<file path="src/rtl/gb_bus_pkg.sv">
// Shared types and constants for the Game Boy cartridge bus master.
package gb_bus_pkg;

   typedef enum logic [2:0] {
      RST_HOLD = 3'd0,
      IDLE     = 3'd1,
      SETUP    = 3'd2,
      STROBE   = 3'd3,
      HOLD     = 3'd4
   } gb_state_e;

   localparam logic [15:0] GB_CS_LO   = 16'hA000;
   localparam logic [15:0] GB_CS_HI   = 16'hFDFF;
   localparam logic [7:0]  RAM_EN_KEY = 8'h0A;

   // Mapper register regions, selected by address bits [15:12]
   localparam logic [3:0] REG_RAMEN_0 = 4'h0;
   localparam logic [3:0] REG_RAMEN_1 = 4'h1;
   localparam logic [3:0] REG_ROMB_LO = 4'h2;
   localparam logic [3:0] REG_ROMB_HI = 4'h3;
   localparam logic [3:0] REG_RAMB_0  = 4'h4;
   localparam logic [3:0] REG_RAMB_1  = 4'h5;

   function automatic logic in_cs_range(input logic [15:0] addr);
      return (addr >= GB_CS_LO) && (addr <= GB_CS_HI);
   endfunction

endpackage

</file>
<file path="src/rtl/gb_mbc_shadow.sv">
// Shadow copy of the cartridge mapper bank registers, updated on completed writes.
module gb_mbc_shadow
   import gb_bus_pkg::*;
(
   input  logic       clk,
   input  logic       rst,
   input  logic       wr_stb,
   input  logic [3:0] wr_region,
   input  logic [7:0] wr_data,
   output logic [8:0] rom_bank,
   output logic [3:0] ram_bank,
   output logic       ram_en
);

   logic [8:0] rom_bank_r;
   logic [3:0] ram_bank_r;
   logic       ram_en_r;

   // Decode each completed write into the matching bank register
   always_ff @(posedge clk) begin
      if (rst) begin
         rom_bank_r <= 9'h001;
         ram_bank_r <= 4'h0;
         ram_en_r   <= 1'b0;
      end else if (wr_stb) begin
         case (wr_region)
            REG_RAMEN_0, REG_RAMEN_1: ram_en_r        <= (wr_data == RAM_EN_KEY);
            REG_ROMB_LO:              rom_bank_r[7:0] <= wr_data;
            REG_ROMB_HI:              rom_bank_r[8]   <= wr_data[0];
            REG_RAMB_0, REG_RAMB_1:   ram_bank_r      <= wr_data[3:0];
            default:                  ram_en_r        <= ram_en_r;
         endcase
      end else begin
         ram_en_r <= ram_en_r;
      end
   end

   assign rom_bank = rom_bank_r;
   assign ram_bank = ram_bank_r;
   assign ram_en   = ram_en_r;

endmodule

</file>
<file path="src/rtl/gb_bus_master.sv">
// Game Boy cartridge bus initiator: single-byte host requests to timed /CS,/RD,/WR cycles.
// Optional mapper shadow registers are enabled with GB_BUS_MASTER_SHADOW_EN.
module gb_bus_master
   import gb_bus_pkg::*;
#(
   parameter int T_SETUP  = 2,
   parameter int T_STROBE = 4,
   parameter int T_HOLD   = 1,
   parameter int T_RST    = 16
) (
   input  logic        CLK,
   input  logic        RST,
   input  logic        REQ_VALID,
   output logic        REQ_READY,
   input  logic [15:0] REQ_ADDR,
   input  logic        REQ_WE,
   input  logic [7:0]  REQ_WDATA,
   output logic        RSP_VALID,
   output logic [7:0]  RSP_RDATA,
   output logic [15:0] GB_A,
   output logic [7:0]  GB_DO,
   output logic        GB_DOE,
   input  logic [7:0]  GB_DI,
   output logic        GB_CS,
   output logic        GB_RD,
   output logic        GB_WR,
   output logic        GB_RST_N
`ifdef GB_BUS_MASTER_SHADOW_EN
   ,
   output logic [8:0]  SHADOW_ROM_BANK,
   output logic [3:0]  SHADOW_RAM_BANK,
   output logic [0:0]  SHADOW_RAM_EN
`endif
);

   localparam logic [7:0] T_SETUP_C  = 8'(T_SETUP);
   localparam logic [7:0] T_STROBE_C = 8'(T_STROBE);
   localparam logic [7:0] T_HOLD_C   = 8'(T_HOLD);
   localparam logic [7:0] T_RST_C    = 8'(T_RST);

   gb_state_e   state_r;
   logic [7:0]  cnt_r;
   logic        we_r;
   logic        ready_r;
   logic        rsp_valid_r;
   logic [7:0]  rdata_r;
   logic [15:0] a_r;
   logic [7:0]  do_r;
   logic        doe_r;
   logic        cs_r;
   logic        rd_r;
   logic        wr_r;
   logic        rst_n_r;

   // Bus-cycle sequencer; every pad and handshake output is a register here
   always_ff @(posedge CLK) begin
      if (RST) begin
         state_r     <= RST_HOLD;
         cnt_r       <= T_RST_C;
         we_r        <= 1'b0;
         ready_r     <= 1'b0;
         rsp_valid_r <= 1'b0;
         rdata_r     <= 8'h00;
         a_r         <= 16'h0000;
         do_r        <= 8'h00;
         doe_r       <= 1'b0;
         cs_r        <= 1'b1;
         rd_r        <= 1'b1;
         wr_r        <= 1'b1;
         rst_n_r     <= 1'b0;
      end else begin
         rsp_valid_r <= 1'b0;
         case (state_r)
            RST_HOLD: begin
               if (cnt_r == 8'd1) begin
                  state_r <= IDLE;
                  rst_n_r <= 1'b1;
                  ready_r <= 1'b1;
               end else begin
                  cnt_r <= cnt_r - 8'd1;
               end
            end
            IDLE: begin
               if (REQ_VALID && ready_r) begin
                  state_r <= SETUP;
                  cnt_r   <= T_SETUP_C;
                  ready_r <= 1'b0;
                  we_r    <= REQ_WE;
                  a_r     <= REQ_ADDR;
                  cs_r    <= ~in_cs_range(REQ_ADDR);
                  doe_r   <= REQ_WE;
                  if (REQ_WE) begin
                     do_r <= REQ_WDATA;
                  end else begin
                     do_r <= do_r;
                  end
               end else begin
                  ready_r <= 1'b1;
               end
            end
            SETUP: begin
               if (cnt_r == 8'd1) begin
                  state_r <= STROBE;
                  cnt_r   <= T_STROBE_C;
                  rd_r    <= we_r;
                  wr_r    <= ~we_r;
               end else begin
                  cnt_r <= cnt_r - 8'd1;
               end
            end
            STROBE: begin
               if (cnt_r == 8'd1) begin
                  state_r <= HOLD;
                  cnt_r   <= T_HOLD_C;
                  rd_r    <= 1'b1;
                  wr_r    <= 1'b1;
                  if (!we_r) begin
                     rdata_r <= GB_DI;
                  end else begin
                     rdata_r <= rdata_r;
                  end
               end else begin
                  cnt_r <= cnt_r - 8'd1;
               end
            end
            HOLD: begin
               if (cnt_r == 8'd1) begin
                  state_r     <= IDLE;
                  ready_r     <= 1'b1;
                  rsp_valid_r <= 1'b1;
                  cs_r        <= 1'b1;
                  doe_r       <= 1'b0;
               end else begin
                  cnt_r <= cnt_r - 8'd1;
               end
            end
            default: begin
               state_r <= RST_HOLD;
               cnt_r   <= T_RST_C;
               ready_r <= 1'b0;
               doe_r   <= 1'b0;
               cs_r    <= 1'b1;
               rd_r    <= 1'b1;
               wr_r    <= 1'b1;
               rst_n_r <= 1'b0;
            end
         endcase
      end
   end

   assign REQ_READY = ready_r;
   assign RSP_VALID = rsp_valid_r;
   assign RSP_RDATA = rdata_r;
   assign GB_A      = a_r;
   assign GB_DO     = do_r;
   assign GB_DOE    = doe_r;
   assign GB_CS     = cs_r;
   assign GB_RD     = rd_r;
   assign GB_WR     = wr_r;
   assign GB_RST_N  = rst_n_r;

`ifdef GB_BUS_MASTER_SHADOW_EN
   // Fires on the same edge that raises RSP_VALID for a write
   logic wr_done_s;
   assign wr_done_s = (state_r == HOLD) && (cnt_r == 8'd1) && we_r;

   gb_mbc_shadow u_shadow (
      .clk       (CLK),
      .rst       (RST),
      .wr_stb    (wr_done_s),
      .wr_region (a_r[15:12]),
      .wr_data   (do_r),
      .rom_bank  (SHADOW_ROM_BANK),
      .ram_bank  (SHADOW_RAM_BANK),
      .ram_en    (SHADOW_RAM_EN[0])
   );
`endif

endmodule

</file>
<file path="config.mk">
export PLATFORM = ihp-sg13g2
export DESIGN_NAME = gb_bus_master
export DESIGN_NICKNAME = d
export VERILOG_FILES = /design/src/rtl/gb_bus_pkg.sv /design/src/rtl/gb_mbc_shadow.sv /design/src/rtl/gb_bus_master.sv
export SDC_FILE = /design/constraint.sdc
export NUM_CORES = 1
export LEC_CHECK = 0
export ABC_AREA = 1
export BUFFER_PORTS_ARGS = -buffer_cell sg13g2_buf_1
export CAP_MARGIN = 15
export CORE_ASPECT_RATIO = 0.9
export CORE_MARGIN = 20
export CORE_UTILIZATION = 40
export CTS_CLUSTER_DIAMETER = 30
export DETAILED_ROUTE_END_ITERATION = 10
export GPL_TIMING_DRIVEN = 1
export HOLD_SLACK_MARGIN = 0.12
export PLACE_DENSITY = 0.64
export RECOVER_POWER = 50
export SYNTH_ARGS = -nofsm -noshare
export SYNTH_HDL_FRONTEND = slang
export SYNTH_SLANG_ARGS = --single-unit
</file>
<file path="constraint.sdc">
create_clock -name CLK -period 2.3 [get_ports CLK]
set_input_delay 0.115 -clock CLK [delete_from_list [all_inputs] [get_ports CLK]]
set_output_delay 0.115 -clock CLK [all_outputs]
set_load 0.01 [all_outputs]
</file>
==> results of run 1 <==
[synth_stat cells]
library cell and instances:
sg13g2_nand4_1 1, sg13g2_nand2_1 31, sg13g2_buf_1 7, sg13g2_inv_1 53
sg13g2_nor2_2 1, sg13g2_o21ai_1 38, sg13g2_nor2_1 28, sg13g2_nand2_2 1
sg13g2_a22oi_1 2, sg13g2_inv_2 1, sg13g2_nor2b_1 2, sg13g2_nand3_1 9
sg13g2_a21oi_1 52, sg13g2_xnor2_1 2, sg13g2_nor3_1 7, sg13g2_buf_2 3
sg13g2_dfrbpq_1 51, sg13g2_tiehi 1, sg13g2_nand3b_1 1
[worst min-delay path, stage by stage]
cell and delay, ns:
sg13g2_buf_1 0.05, sg13g2_nand2_1 0.06, sg13g2_nor2_1 0.12, sg13g2_a21oi_1 0.09
[power by group through the flow]
stage | combinational [mW] | sequential [mW] | clock, mW
finish | 0.533 | 1.43 | 0.344
global route | 0.616 | 1.44 | 0.389
CTS | 0.537 | 1.43 | 0.360
detailed placement | 0.499 | 1.45 | 0
global placement | 0.495 | 1.44 | 0
floorplan | 0.356 | 1.44 | 0
[per-stage QoR]
| stage | area (um2) | hold slack, ns | total power, mW | util |
|---|---|---|---|---|
| floorplan | 4750 | 0.214 | 1.80 | - |
| global placement | 5300 | 0.273 | 1.94 | 0.510 |
| detailed placement | 5300 | 0.278 | 1.95 | 0.510 |
| CTS | 6010 | 0.221 | 2.33 | 0.579 |
| global route | 6010 | 0.281 | 2.44 | 0.579 |
| finish | 6010 | 0.259 | 2.30 | 0.579 |
[layer usage]
layer / global-route usage / vias to the layer above / share of wire
Metal1: - / 1275 / -
Metal2: 0.158 / 968 / 0.53
Metal3: 0.0967 / 21 / 0.45
Metal4: 0.00130 / 0 / 0.017
Metal5: 0 / - / 0
[area by class of cell]
| cell class | count | area [um2] | share of cell area |
|---|---|---|---|
| Multi-Input combinational cell | 175 | 1500 | 0.250 |
| Clock inverter | 5 | 27.2 | 0.00453 |
| Sequential cell | 51 | 2500 | 0.416 |
| Tie cell | 51 | 370 | 0.0616 |
| Timing Repair Buffer | 121 | 1190 | 0.198 |
| Clock buffer | 9 | 131 | 0.0217 |
| Inverter | 54 | 296 | 0.0492 |
[what timing repair did]
| item | CTS | global route |
|---|---|---|
| endpoints found under the hold margin | 34 | 0 |
| setup endpoints to repair | 0 | 0 |
| hold buffers | 34 | 0 |
[state kept, by name, summed over array words and instances (netlist names)]
name / flops
RSP_RDATA: 8
GB_RST_N: 1
RSP_VALID: 1
GB_WR: 1
GB_DOE: 1
GB_A: 16
REQ_READY: 1
GB_DO: 8
GB_RD: 1
we_r: 1
cnt_r: 8
GB_CS: 1
state_r: 3
[final timing paths]
check / slack (ns) / cells past startpoint / start / to
worst max-delay path: 0.72 / 7 / state_r[0] / GB_A[2]
worst min-delay path: 0.26 / 4 / REQ_VALID / GB_A[1]
worst max register to register: 0.72 / 7 / state_r[0] / GB_A[2]
worst min register to register: 0.29 / 2 / GB_A[15] / GB_A[15]
[cells by family (layout without fill, tap and decap cells)]
kind of cell / count (synthesis) / after routing
other: 1 / 51
buffers and inverters: 64 / 189
flip-flops: 51 / 51
XOR/XNOR: 2 / 2
AND/OR/NAND/NOR: 81 / 81
AO/OA/AOI/OAI: 92 / 92
==> impl_results.html, run 1 <==
<table>
<tr><th>Metric</th><th>Value</th></tr>
<tr><th colspan="2">Run status</th></tr>
<tr><td>Outcome</td><td>finished clean</td></tr>
<tr><th colspan="2">Floorplanning</th></tr>
<tr><td>Number of rows in the core area</td><td>25</td></tr>
<tr><td>Width of the die</td><td>150 um</td></tr>
<tr><td>Tap cells</td><td>0</td></tr>
<tr><td>Die height</td><td>139 um</td></tr>
<tr><td>Boundary Pins</td><td>75</td></tr>
<tr><td>Total Die Area</td><td>0.0209 mm2</td></tr>
<tr><td>Floorplan Core Area</td><td>0.0104 mm2</td></tr>
<tr><td>Effective utilization at floorplan</td><td>0.422</td></tr>
<tr><th colspan="2">Detailed routing</th></tr>
<tr><td>Total Routed Length</td><td>9.12 mm</td></tr>
<tr><td>Post-route antenna net violation count</td><td>0</td></tr>
<tr><td>Metal2 routed wirelength after detailed routing</td><td>4.88 mm</td></tr>
<tr><td>Initial detailed-routing violation count</td><td>139</td></tr>
<tr><td>Total Metal4 wirelength after detailed routing</td><td>157 um</td></tr>
<tr><td>Detailed-route via count</td><td>2264</td></tr>
<tr><td>Drt via density</td><td>4.86</td></tr>
<tr><td>Average detailed-routed wire length per instance</td><td>19.6 um</td></tr>
<tr><td>Detailed-router iteration count before antenna repair</td><td>4</td></tr>
<tr><td>Remaining design rule violation count</td><td>0</td></tr>
<tr><td>Amount of wire on Metal3 after detailed routing</td><td>4.09 mm</td></tr>
<tr><th colspan="2">Logic synthesis</th></tr>
<tr><td>Synthesis-stage register bit count</td><td>51</td></tr>
<tr><td>Parity-gate share of the synthesized area counting xor and xnor cells</td><td>0.00662</td></tr>
<tr><td>Largest family of logic cells by synthesized area</td><td>compound AO/OA/AOI/OAI gates</td></tr>
<tr><td>Library cell occupying the most area in the post-synthesis netlist</td><td>sg13g2_dfrbpq_1</td></tr>
<tr><td>Count of synthesis-stage warnings from yosys</td><td>1</td></tr>
<tr><td>Top cell type's share of synthesized area</td><td>0.570</td></tr>
<tr><td>Synth cell types</td><td>19</td></tr>
<tr><td>Post-Syn Instances</td><td>291</td></tr>
<tr><td>Combined area of all synthesized cells</td><td>0.00438 mm2</td></tr>
<tr><td>Leading cell types by total area after synthesis</td><td>sg13g2_dfrbpq_1, sg13g2_a21oi_1, sg13g2_o21ai_1, sg13g2_inv_1, sg13g2_nand2_1</td></tr>
<tr><td>Post-synthesis average cell area</td><td>15.1 um2</td></tr>
<tr><td>Simple-gate area share of the yosys netlist</td><td>0.145</td></tr>
<tr><td>Multiplexer fraction of the synthesized cell area</td><td>0</td></tr>
<tr><td>Compound-cell area share of the yosys netlist</td><td>0.191</td></tr>
<tr><td>Sequential element share of the synthesized area</td><td>0.570</td></tr>
<tr><th colspan="2">CTS</th></tr>
<tr><td>Buffer depth of the longest clock path</td><td>2</td></tr>
<tr><td>Clock Root Buffer</td><td>sg13g2_buf_4</td></tr>
<tr><td>Number of buffers inserted by post-CTS setup repair</td><td>0</td></tr>
<tr><td>Clock slew at reported path FFs</td><td>0.05 ns</td></tr>
<tr><td>Clock network latency to the later pin of the worst-skew pair</td><td>0.23 ns</td></tr>
<tr><td>Quantity of gates resized following cts</td><td>0</td></tr>
<tr><td>CTS tree</td><td>done</td></tr>
<tr><td>Total clock sinks</td><td>51</td></tr>
<tr><td>CTS H-tree depth</td><td>3</td></tr>
<tr><td>Inserted Clock Buffers</td><td>9</td></tr>
<tr><th colspan="2">Power and ir drop</th></tr>
<tr><td>Part of the power in registers</td><td>0.620</td></tr>
<tr><td>Comb power frac</td><td>0.231</td></tr>
<tr><td>PwrDens</td><td>383 mW/mm2</td></tr>
<tr><td>Static Leakage</td><td>303 nW</td></tr>
<tr><td>Switching power summed over all nets</td><td>584 uW</td></tr>
<tr><td>Clock share of power</td><td>0.149</td></tr>
<tr><td>Internal power</td><td>1.72 mW</td></tr>
<tr><td>Switching portion of total power</td><td>0.254</td></tr>
<tr><td>Worst-case vdd ir drop</td><td>3.58 mV</td></tr>
<tr><th colspan="2">Finish</th></tr>
<tr><td>Most common cell after layout, fill and taps aside</td><td>sg13g2_buf_1</td></tr>
<tr><td>Filler cells</td><td>570</td></tr>
<tr><td>Share of final-layout standard cells stronger than drive strength 1</td><td>0.0258</td></tr>
<tr><td>Most frequent cells in the layout</td><td>sg13g2_buf_1, sg13g2_inv_1, sg13g2_a21oi_1, sg13g2_dfrbpq_1, sg13g2_tiehi</td></tr>
<tr><td>Post-layout instance count excluding filler cells</td><td>466</td></tr>
<tr><td>Total inserted antenna cells</td><td>0</td></tr>
<tr><td>Net count, final</td><td>499</td></tr>
<tr><td>Area overhead of the layout relative to synthesis</td><td>37.1%</td></tr>
<tr><th colspan="2">Timing</th></tr>
<tr><td>Timing-limited maximum frequency</td><td>633 MHz</td></tr>
<tr><td>Relative slew slack</td><td>0.886</td></tr>
<tr><td>Final total negative setup slack</td><td>0 ns</td></tr>
<tr><td>Clock Skew</td><td>0.00307 ns</td></tr>
<tr><td>Minimum period implied by the final worst setup slack</td><td>1.58 ns</td></tr>
<tr><td>Count of endpoints failing hold in the final timing report</td><td>0</td></tr>
<tr><td>Worst Max-Slew Pin Slew</td><td>0.286 ns</td></tr>
<tr><td>Final-report setup violation count</td><td>0</td></tr>
<tr><td>Worst Setup Slack, final</td><td>0.721 ns</td></tr>
<tr><td>Unrepaired setup endpoints after global routing</td><td>no</td></tr>
<tr><td>Max-slew violation total from the final report</td><td>0</td></tr>
<tr><td>Final period util</td><td>0.687</td></tr>
<tr><td>Number of max-fanout violations in the final report</td><td>0</td></tr>
<tr><th colspan="2">Placement</th></tr>
<tr><td>Buffers added on ports</td><td>74</td></tr>
<tr><td>DP HPWL</td><td>7.11 mm</td></tr>
<tr><td>RePlAce Congestion</td><td>0.518</td></tr>
<tr><td>Placed Cells</td><td>418</td></tr>
<tr><td>Pre-CTS worst setup slack</td><td>0.840 ns</td></tr>
<tr><th colspan="2">Setup path</th></tr>
<tr><td>Cells along the critical path</td><td>nand3_1, nor2_1, buf_1, buf_2, buf_1, o21ai_1, a21oi_1</td></tr>
<tr><td>Largest incremental delay on the critical path</td><td>0.30 ns</td></tr>
<tr><td>Slowest stage cell on the critical path</td><td>sg13g2_nor2_1</td></tr>
<tr><td>Worst setup EP type</td><td>flop</td></tr>
<tr><td>Data required time at the worst endpoint</td><td>2.41 ns</td></tr>
<tr><td>Worst Path Max Fanout</td><td>8</td></tr>
<tr><td>CP most frequent cell</td><td>sg13g2_buf_1</td></tr>
<tr><td>Critical Path Start Type</td><td>flop</td></tr>
<tr><td>Bufs and invs on worst path</td><td>3</td></tr>
<tr><td>Family with the most delay on the worst path</td><td>simple AND/OR/NAND/NOR gates</td></tr>
<tr><td>Signal arrival time at the worst endpoint</td><td>1.69 ns</td></tr>
<tr><td>Critical path class</td><td>flop to flop</td></tr>
<tr><th colspan="2">GRT</th></tr>
<tr><td>Global-route usage over all layers</td><td>0.0624</td></tr>
<tr><td>Initial antenna violation count</td><td>0</td></tr>
<tr><td>Wire length of the first global-routing pass</td><td>14.7 mm</td></tr>
<tr><td>Pin count of the biggest net entering global routing</td><td>9</td></tr>
<tr><td>Number of global-route vias before repair</td><td>2387</td></tr>
<tr><td>Global-route congestion overflow total</td><td>0</td></tr>
<tr><th colspan="2">Run</th></tr>
<tr><td>Number of maximum-capacitance violations</td><td>0</td></tr>
<tr><th colspan="2">Hold path</th></tr>
<tr><td>Worst hold-check path type</td><td>input port to flop</td></tr>
</table>
No activity file was read; power rests on OpenSTA's default activity.
==> inputs of run 2 (changes only) <==
clock period = 1.5 ns   (was 2.3 ns; I/O delays follow)
==> impl_results.html, run 2 (synthesized netlist as in run 1, its figures left out) <==
<table>
<tr><th>Metric</th><th>Value</th></tr>
<tr><th colspan="2">CTS</th></tr>
<tr><td>Clock Root Buffer</td><td>sg13g2_buf_4</td></tr>
<tr><td>Inserted Clock Buffers</td><td>9</td></tr>
<tr><td>Buffer depth of the longest clock path</td><td>2</td></tr>
<tr><td>Clock slew at reported path FFs</td><td>0.05 ns</td></tr>
<tr><td>CTS tree</td><td>done</td></tr>
<tr><td>Total clock sinks</td><td>51</td></tr>
<tr><td>CTS H-tree depth</td><td>3</td></tr>
<tr><td>Clock network latency to the later pin of the worst-skew pair</td><td>0.23 ns</td></tr>
<tr><td>Number of buffers inserted by post-CTS setup repair</td><td>0</td></tr>
<tr><th colspan="2">Setup path</th></tr>
<tr><td>Slowest stage cell on the critical path</td><td>sg13g2_dlygate4sd3_1</td></tr>
<tr><td>Cells along the critical path</td><td>dlygate4sd3_1, buf_1, inv_1, buf_1, o21ai_1, a21oi_1, dlygate4sd3_1</td></tr>
<tr><td>Worst setup EP type</td><td>flop</td></tr>
<tr><td>Startpoint of the most critical setup path</td><td>RST</td></tr>
<tr><td>Worst Path Max Fanout</td><td>8</td></tr>
<tr><td>Signal arrival time at the worst endpoint</td><td>1.49 ns</td></tr>
<tr><td>Depth of the worst register-to-register path</td><td>7</td></tr>
<tr><td>Setup slack of the worst register-to-register path</td><td>0.16 ns</td></tr>
<tr><td>Critical path endpoint</td><td>GB_DO[4]</td></tr>
<tr><td>Reg2reg end</td><td>RSP_RDATA[1]</td></tr>
<tr><td>Largest incremental delay on the critical path</td><td>0.39 ns</td></tr>
<tr><td>Critical path class</td><td>input port to flop</td></tr>
<tr><td>Critical Path Start Type</td><td>input port</td></tr>
<tr><td>Startpoint of the most critical register-to-register path</td><td>state_r[2]</td></tr>
<tr><td>Data required time at the worst endpoint</td><td>1.61 ns</td></tr>
<tr><th colspan="2">Finish</th></tr>
<tr><td>Area of the multi-input gates</td><td>0.00150 mm2</td></tr>
<tr><td>Area taken by flip-flops and latches</td><td>0.00250 mm2</td></tr>
<tr><td>Area overhead of the layout relative to synthesis</td><td>38.6%</td></tr>
<tr><td>Share of final-layout standard cells stronger than drive strength 1</td><td>0.0275</td></tr>
<tr><td>Total inserted antenna cells</td><td>0</td></tr>
<tr><td>Net count, final</td><td>506</td></tr>
<tr><td>Most frequent cells in the layout</td><td>sg13g2_buf_1, sg13g2_inv_1, sg13g2_a21oi_1, sg13g2_dfrbpq_1, sg13g2_tiehi</td></tr>
<tr><td>Max FFs per register</td><td>16</td></tr>
<tr><td>Filler cells</td><td>589</td></tr>
<tr><td>Most common cell after layout, fill and taps aside</td><td>sg13g2_buf_1</td></tr>
<tr><th colspan="2">Detailed routing</th></tr>
<tr><td>Drt via density</td><td>4.93</td></tr>
<tr><td>Average detailed-routed wire length per instance</td><td>20.0 um</td></tr>
<tr><td>Detailed-router iteration count before antenna repair</td><td>5</td></tr>
<tr><td>Remaining design rule violation count</td><td>0</td></tr>
<tr><td>Total Routed Length</td><td>9.47 mm</td></tr>
<tr><td>Detailed-route via count</td><td>2333</td></tr>
<tr><td>Initial detailed-routing violation count</td><td>98</td></tr>
<tr><td>Post-route antenna net violation count</td><td>0</td></tr>
<tr><th colspan="2">Run status</th></tr>
<tr><td>Outcome</td><td>finished clean</td></tr>
<tr><th colspan="2">GRT</th></tr>
<tr><td>Pin count of the biggest net entering global routing</td><td>9</td></tr>
<tr><td>Number of global-route vias before repair</td><td>2439</td></tr>
<tr><td>Initial antenna violation count</td><td>0</td></tr>
<tr><td>Global-route usage over all layers</td><td>0.0637</td></tr>
<tr><td>Wire length of the first global-routing pass</td><td>14.9 mm</td></tr>
<tr><td>Global-route congestion overflow total</td><td>0</td></tr>
<tr><th colspan="2">Floorplanning</th></tr>
<tr><td>Die height</td><td>139 um</td></tr>
<tr><td>Total Die Area</td><td>0.0209 mm2</td></tr>
<tr><td>Effective utilization at floorplan</td><td>0.422</td></tr>
<tr><td>Floorplan Core Area</td><td>0.0104 mm2</td></tr>
<tr><td>Tap cells</td><td>0</td></tr>
<tr><td>Number of rows in the core area</td><td>25</td></tr>
<tr><td>Boundary Pins</td><td>75</td></tr>
<tr><td>Width of the die</td><td>150 um</td></tr>
<tr><th colspan="2">Timing</th></tr>
<tr><td>Final-report setup violation count</td><td>0</td></tr>
<tr><td>Clock Skew</td><td>0.00543 ns</td></tr>
<tr><td>Relative slew slack</td><td>0.914</td></tr>
<tr><td>Final total negative setup slack</td><td>0 ns</td></tr>
<tr><td>Minimum period implied by the final worst setup slack</td><td>1.38 ns</td></tr>
<tr><td>Count of endpoints failing hold in the final timing report</td><td>0</td></tr>
<tr><td>Worst Max-Slew Pin Slew</td><td>0.214 ns</td></tr>
<tr><td>Max-slew violation total from the final report</td><td>0</td></tr>
<tr><td>Final period util</td><td>0.919</td></tr>
<tr><td>Timing-limited maximum frequency</td><td>726 MHz</td></tr>
<tr><td>Unrepaired setup endpoints after global routing</td><td>no</td></tr>
<tr><td>Number of max-fanout violations in the final report</td><td>0</td></tr>
<tr><th colspan="2">Power and ir drop</th></tr>
<tr><td>Worst-case vdd ir drop</td><td>6.17 mV</td></tr>
<tr><td>Total power after layout</td><td>3.55 mW</td></tr>
<tr><td>Static Leakage</td><td>296 nW</td></tr>
<tr><td>PwrDens</td><td>584 mW/mm2</td></tr>
<tr><th colspan="2">Placement</th></tr>
<tr><td>Buffers added on ports</td><td>74</td></tr>
<tr><td>RePlAce Congestion</td><td>0.507</td></tr>
<tr><td>DP HPWL</td><td>7.37 mm</td></tr>
<tr><th colspan="2">Run</th></tr>
<tr><td>Number of maximum-capacitance violations</td><td>0</td></tr>
<tr><th colspan="2">Hold path</th></tr>
<tr><td>Worst hold-check path type</td><td>input port to flop</td></tr>
</table>
## run 2: cell types whose count changed in the layout (fill, tap and decap cells not counted)
| cell | delta |
|---|---|
| sg13g2_nor2_2 | +1 |
| sg13g2_nor2_1 | -1 |
| sg13g2_dlygate4sd3_1 | +1 |
| sg13g2_buf_1 | +6 |
## run 2: cell type report
class,count,share of cell area
Timing Repair Buffer,128,0.205
Clock buffer,9,0.0215
Multi-Input combinational cell,175,0.248
Inverter,54,0.0487
Sequential cell,51,0.411
Clock inverter,5,0.00448
Tie cell,51,0.0609
## run 2: routing by layer
metal | GRT usage | wire, um | vias to the layer above
Metal1 | - | - | 1291
Metal2 | 0.156 | 5110 | 1008
Metal3 | 0.104 | 4240 | 32
Metal4 | 0 | 107 | 2
Metal5 | 0 | 11 | -
## run 2: worst min-delay path by stage
stage                       startpoint  depth (start not counted)  endpoint  slack [ns]
after floorplan           REQ_ADDR[12]                          2  GB_A[12]        0.17
after global placement     REQ_ADDR[7]                          3   GB_A[7]        0.23
after global routing         REQ_VALID                          5  GB_A[15]        0.26
final                        REQ_VALID                          5  GB_A[15]        0.26
after CTS                    REQ_VALID                          5  GB_A[15]        0.24
after detailed placement   REQ_ADDR[7]                          3   GB_A[7]        0.24
## run 2: power by group
group | switching, mW | internal [mW]
logic | 0.509 | 0.326
registers | 0.106 | 2.09
clock network | 0.290 | 0.231
total | 0.905 | 2.65
## run 2: per-stage QoR
step | area [um2] | hold slack (ns) | utilization | instances | worst slack [ns]
2_1_floorplan | 4750 | 0.174 | - | 341 | 0.451
3_3_place_gp | 5350 | 0.235 | 0.515 | 424 | 0.251
3_5_place_dp | 5350 | 0.236 | 0.515 | 424 | 0.209
4_1_cts | 6070 | 0.244 | 0.585 | 473 | 0.165
5_1_grt | 6070 | 0.262 | 0.585 | 473 | 0.0490
6_report | 6070 | 0.263 | 0.585 | 473 | 0.122
## run 2: worst max-delay path: cells and delay by family
kind,cells,cell delay [ns]
buffers and inverters,5,1.26
AO/OA/AOI/OAI,2,0.15
## run 2: repair_timing
| item | CTS | global route |
|---|---|---|
| setup endpoints to repair | 0 | 0 |
| gates resized for setup | 0 | 0 |
| hold buffers | 35 | 0 |
| endpoints found under the hold margin | 36 | 0 |
==> inputs of run 3 (changes only) <==
BUFFER_PORTS_ARGS = -buffer_cell sg13g2_buf_2   (was -buffer_cell sg13g2_buf_1)
CAP_MARGIN = unset   (was 15)
==> impl_results.html, run 3 (synthesized netlist as in run 1, its figures left out) <==
<table>
<tr><th>Metric</th><th>Value</th></tr>
<tr><th colspan="2">Run status</th></tr>
<tr><td>Outcome</td><td>finished clean</td></tr>
<tr><th colspan="2">GRT</th></tr>
<tr><td>Global-route congestion overflow total</td><td>0</td></tr>
<tr><td>Global-route usage over all layers</td><td>0.0624</td></tr>
<tr><td>Pin count of the biggest net entering global routing</td><td>9</td></tr>
<tr><td>Wire length of the first global-routing pass</td><td>14.7 mm</td></tr>
<tr><td>Number of global-route vias before repair</td><td>2329</td></tr>
<tr><td>Initial antenna violation count</td><td>0</td></tr>
<tr><th colspan="2">Run</th></tr>
<tr><td>Number of maximum-capacitance violations</td><td>0</td></tr>
<tr><th colspan="2">Finish</th></tr>
<tr><td>Area of the multi-input gates</td><td>0.00150 mm2</td></tr>
<tr><td>Area taken by flip-flops and latches</td><td>0.00250 mm2</td></tr>
<tr><td>Filler cells</td><td>606</td></tr>
<tr><td>Max FFs per register</td><td>16</td></tr>
<tr><td>Most frequent cells in the layout</td><td>sg13g2_inv_1, sg13g2_buf_1, sg13g2_a21oi_1, sg13g2_dfrbpq_1, sg13g2_tiehi</td></tr>
<tr><td>Post-layout instance count excluding filler cells</td><td>473</td></tr>
<tr><td>Share of final-layout standard cells stronger than drive strength 1</td><td>0.101</td></tr>
<tr><td>Area overhead of the layout relative to synthesis</td><td>39.9%</td></tr>
<tr><td>Net count, final</td><td>506</td></tr>
<tr><td>Total inserted antenna cells</td><td>0</td></tr>
<tr><td>Util after Layout</td><td>0.591</td></tr>
<tr><th colspan="2">Setup path</th></tr>
<tr><td>Signal arrival time at the worst endpoint</td><td>1.33 ns</td></tr>
<tr><td>Data required time at the worst endpoint</td><td>1.61 ns</td></tr>
<tr><td>Setup slack of the worst register-to-register path</td><td>0.28 ns</td></tr>
<tr><td>Critical Path Start Type</td><td>flop</td></tr>
<tr><td>Depth of the worst register-to-register path</td><td>6</td></tr>
<tr><td>Worst setup EP type</td><td>flop</td></tr>
<tr><td>Worst Path Max Fanout</td><td>8</td></tr>
<tr><td>Critical path class</td><td>flop to flop</td></tr>
<tr><th colspan="2">Timing</th></tr>
<tr><td>Timing-limited maximum frequency</td><td>820 MHz</td></tr>
<tr><td>Worst Max-Slew Pin Slew</td><td>0.231 ns</td></tr>
<tr><td>Count of endpoints failing hold in the final timing report</td><td>0</td></tr>
<tr><td>Worst Setup Slack, final</td><td>0.280 ns</td></tr>
<tr><td>Clock Skew</td><td>0.00501 ns</td></tr>
<tr><td>Number of max-fanout violations in the final report</td><td>0</td></tr>
<tr><td>Final period util</td><td>0.813</td></tr>
<tr><td>Final-report setup violation count</td><td>0</td></tr>
<tr><td>Final total negative setup slack</td><td>0 ns</td></tr>
<tr><td>Max-slew violation total from the final report</td><td>0</td></tr>
<tr><td>Minimum period implied by the final worst setup slack</td><td>1.22 ns</td></tr>
<tr><td>Unrepaired setup endpoints after global routing</td><td>no</td></tr>
<tr><td>Relative slew slack</td><td>0.908</td></tr>
<tr><th colspan="2">Floorplanning</th></tr>
<tr><td>Width of the die</td><td>150 um</td></tr>
<tr><td>Tap cells</td><td>0</td></tr>
<tr><td>Boundary Pins</td><td>75</td></tr>
<tr><td>Number of rows in the core area</td><td>25</td></tr>
<tr><td>Die height</td><td>139 um</td></tr>
<tr><td>Total Die Area</td><td>0.0209 mm2</td></tr>
<tr><td>Effective utilization at floorplan</td><td>0.422</td></tr>
<tr><td>Floorplan Core Area</td><td>0.0104 mm2</td></tr>
<tr><th colspan="2">CTS</th></tr>
<tr><td>Quantity of gates resized following cts</td><td>0</td></tr>
<tr><td>CTS H-tree depth</td><td>3</td></tr>
<tr><td>CTS tree</td><td>done</td></tr>
<tr><td>Buffer depth of the longest clock path</td><td>2</td></tr>
<tr><td>Total clock sinks</td><td>51</td></tr>
<tr><td>Clock slew at reported path FFs</td><td>0.05 ns</td></tr>
<tr><td>Clock Root Buffer</td><td>sg13g2_buf_4</td></tr>
<tr><td>Inserted Clock Buffers</td><td>9</td></tr>
<tr><td>Clock network latency to the later pin of the worst-skew pair</td><td>0.24 ns</td></tr>
<tr><th colspan="2">Power and ir drop</th></tr>
<tr><td>Worst-case vdd ir drop</td><td>9.71 mV</td></tr>
<tr><td>Static Leakage</td><td>291 nW</td></tr>
<tr><td>PwrDens</td><td>584 mW/mm2</td></tr>
<tr><td>Total power after layout</td><td>3.58 mW</td></tr>
<tr><th colspan="2">Detailed routing</th></tr>
<tr><td>Remaining design rule violation count</td><td>0</td></tr>
<tr><td>Detailed-router iteration count before antenna repair</td><td>4</td></tr>
<tr><td>Drt via density</td><td>4.94</td></tr>
<tr><td>Initial detailed-routing violation count</td><td>86</td></tr>
<tr><td>Detailed-route via count</td><td>2336</td></tr>
<tr><td>Post-route antenna net violation count</td><td>0</td></tr>
<tr><td>Total Routed Length</td><td>9.57 mm</td></tr>
<tr><td>Average detailed-routed wire length per instance</td><td>20.2 um</td></tr>
<tr><th colspan="2">Placement</th></tr>
<tr><td>Placed Cells</td><td>422</td></tr>
<tr><td>RePlAce Congestion</td><td>0.505</td></tr>
<tr><td>DP HPWL</td><td>7.32 mm</td></tr>
<tr><td>Buffers added on ports</td><td>74</td></tr>
<tr><td>Pre-CTS worst setup slack</td><td>0.222 ns</td></tr>
<tr><th colspan="2">Hold path</th></tr>
<tr><td>Count of cells along the worst hold path</td><td>4</td></tr>
<tr><td>Worst hold-check path type</td><td>input port to flop</td></tr>
</table>
-- run 3: changes by cell type in the layout (fill, tap and decap cells not counted), sizes merged --
cell	before	now
dlygate4sd3	35	34
buf	102	103
-- run 3: power by group --
part           internal, mW  switching [mW]
sequential             2.09           0.107
combinational         0.333           0.515
clock                 0.232           0.308
total                  2.65           0.930
-- run 3: metrics by stage --
| step | cell area (um2) | hold WS [ns] |
|---|---|---|
| final | 6130 | 0.201 |
| after CTS | 6180 | 0.203 |
| after global placement | 5460 | 0.239 |
| after detailed placement | 5460 | 0.242 |
| after global routing | 6130 | 0.219 |
| after floorplan | 4750 | 0.174 |
-- run 3: timing repair --
item	4_1_cts	5_1_grt
hold buffers	34	0
endpoints found under the hold margin	37	0
setup buffers	0	3
endpoints found under the setup margin	0	2
-- run 3: worst paths after layout --
kind / startpoint / to
setup / recovery: state_r[0] / GB_A[2]
hold / removal: REQ_VALID / GB_A[11]
setup reg to reg: state_r[0] / GB_A[2]
hold reg to reg: GB_DO[6] / GB_DO[6]
-- run 3: cell type report --
| cell class | instances | share of cell area |
|---|---|---|
| inverter | 54 | 0.0482 |
| sequential | 51 | 0.407 |
| timing repair buffer | 128 | 0.213 |
| tie | 51 | 0.0603 |
| clock buffer | 9 | 0.0213 |
| clock inverter | 5 | 0.00444 |
| multi-input combinational | 175 | 0.245 |
-- run 3: per-layer routing --
| layer | vias to the layer above | track usage | wire, um |
|---|---|---|---|
| Metal2 | 1009 | 0.153 | 5180 |
| Metal1 | 1286 | - | - |
| Metal3 | 41 | 0.102 | 4260 |
| Metal4 | 0 | 0 | 127 |
| Metal5 | - | 0 | 0 |
-- run 3: worst max-delay path, stage by stage (launching register included) --
cell,delay [ns]
sg13g2_dfrbpq_1,0.27
sg13g2_nand3_1,0.16
sg13g2_nor2_2,0.19
sg13g2_buf_1,0.20
sg13g2_buf_1,0.13
sg13g2_o21ai_1,0.06
sg13g2_a21oi_1,0.07
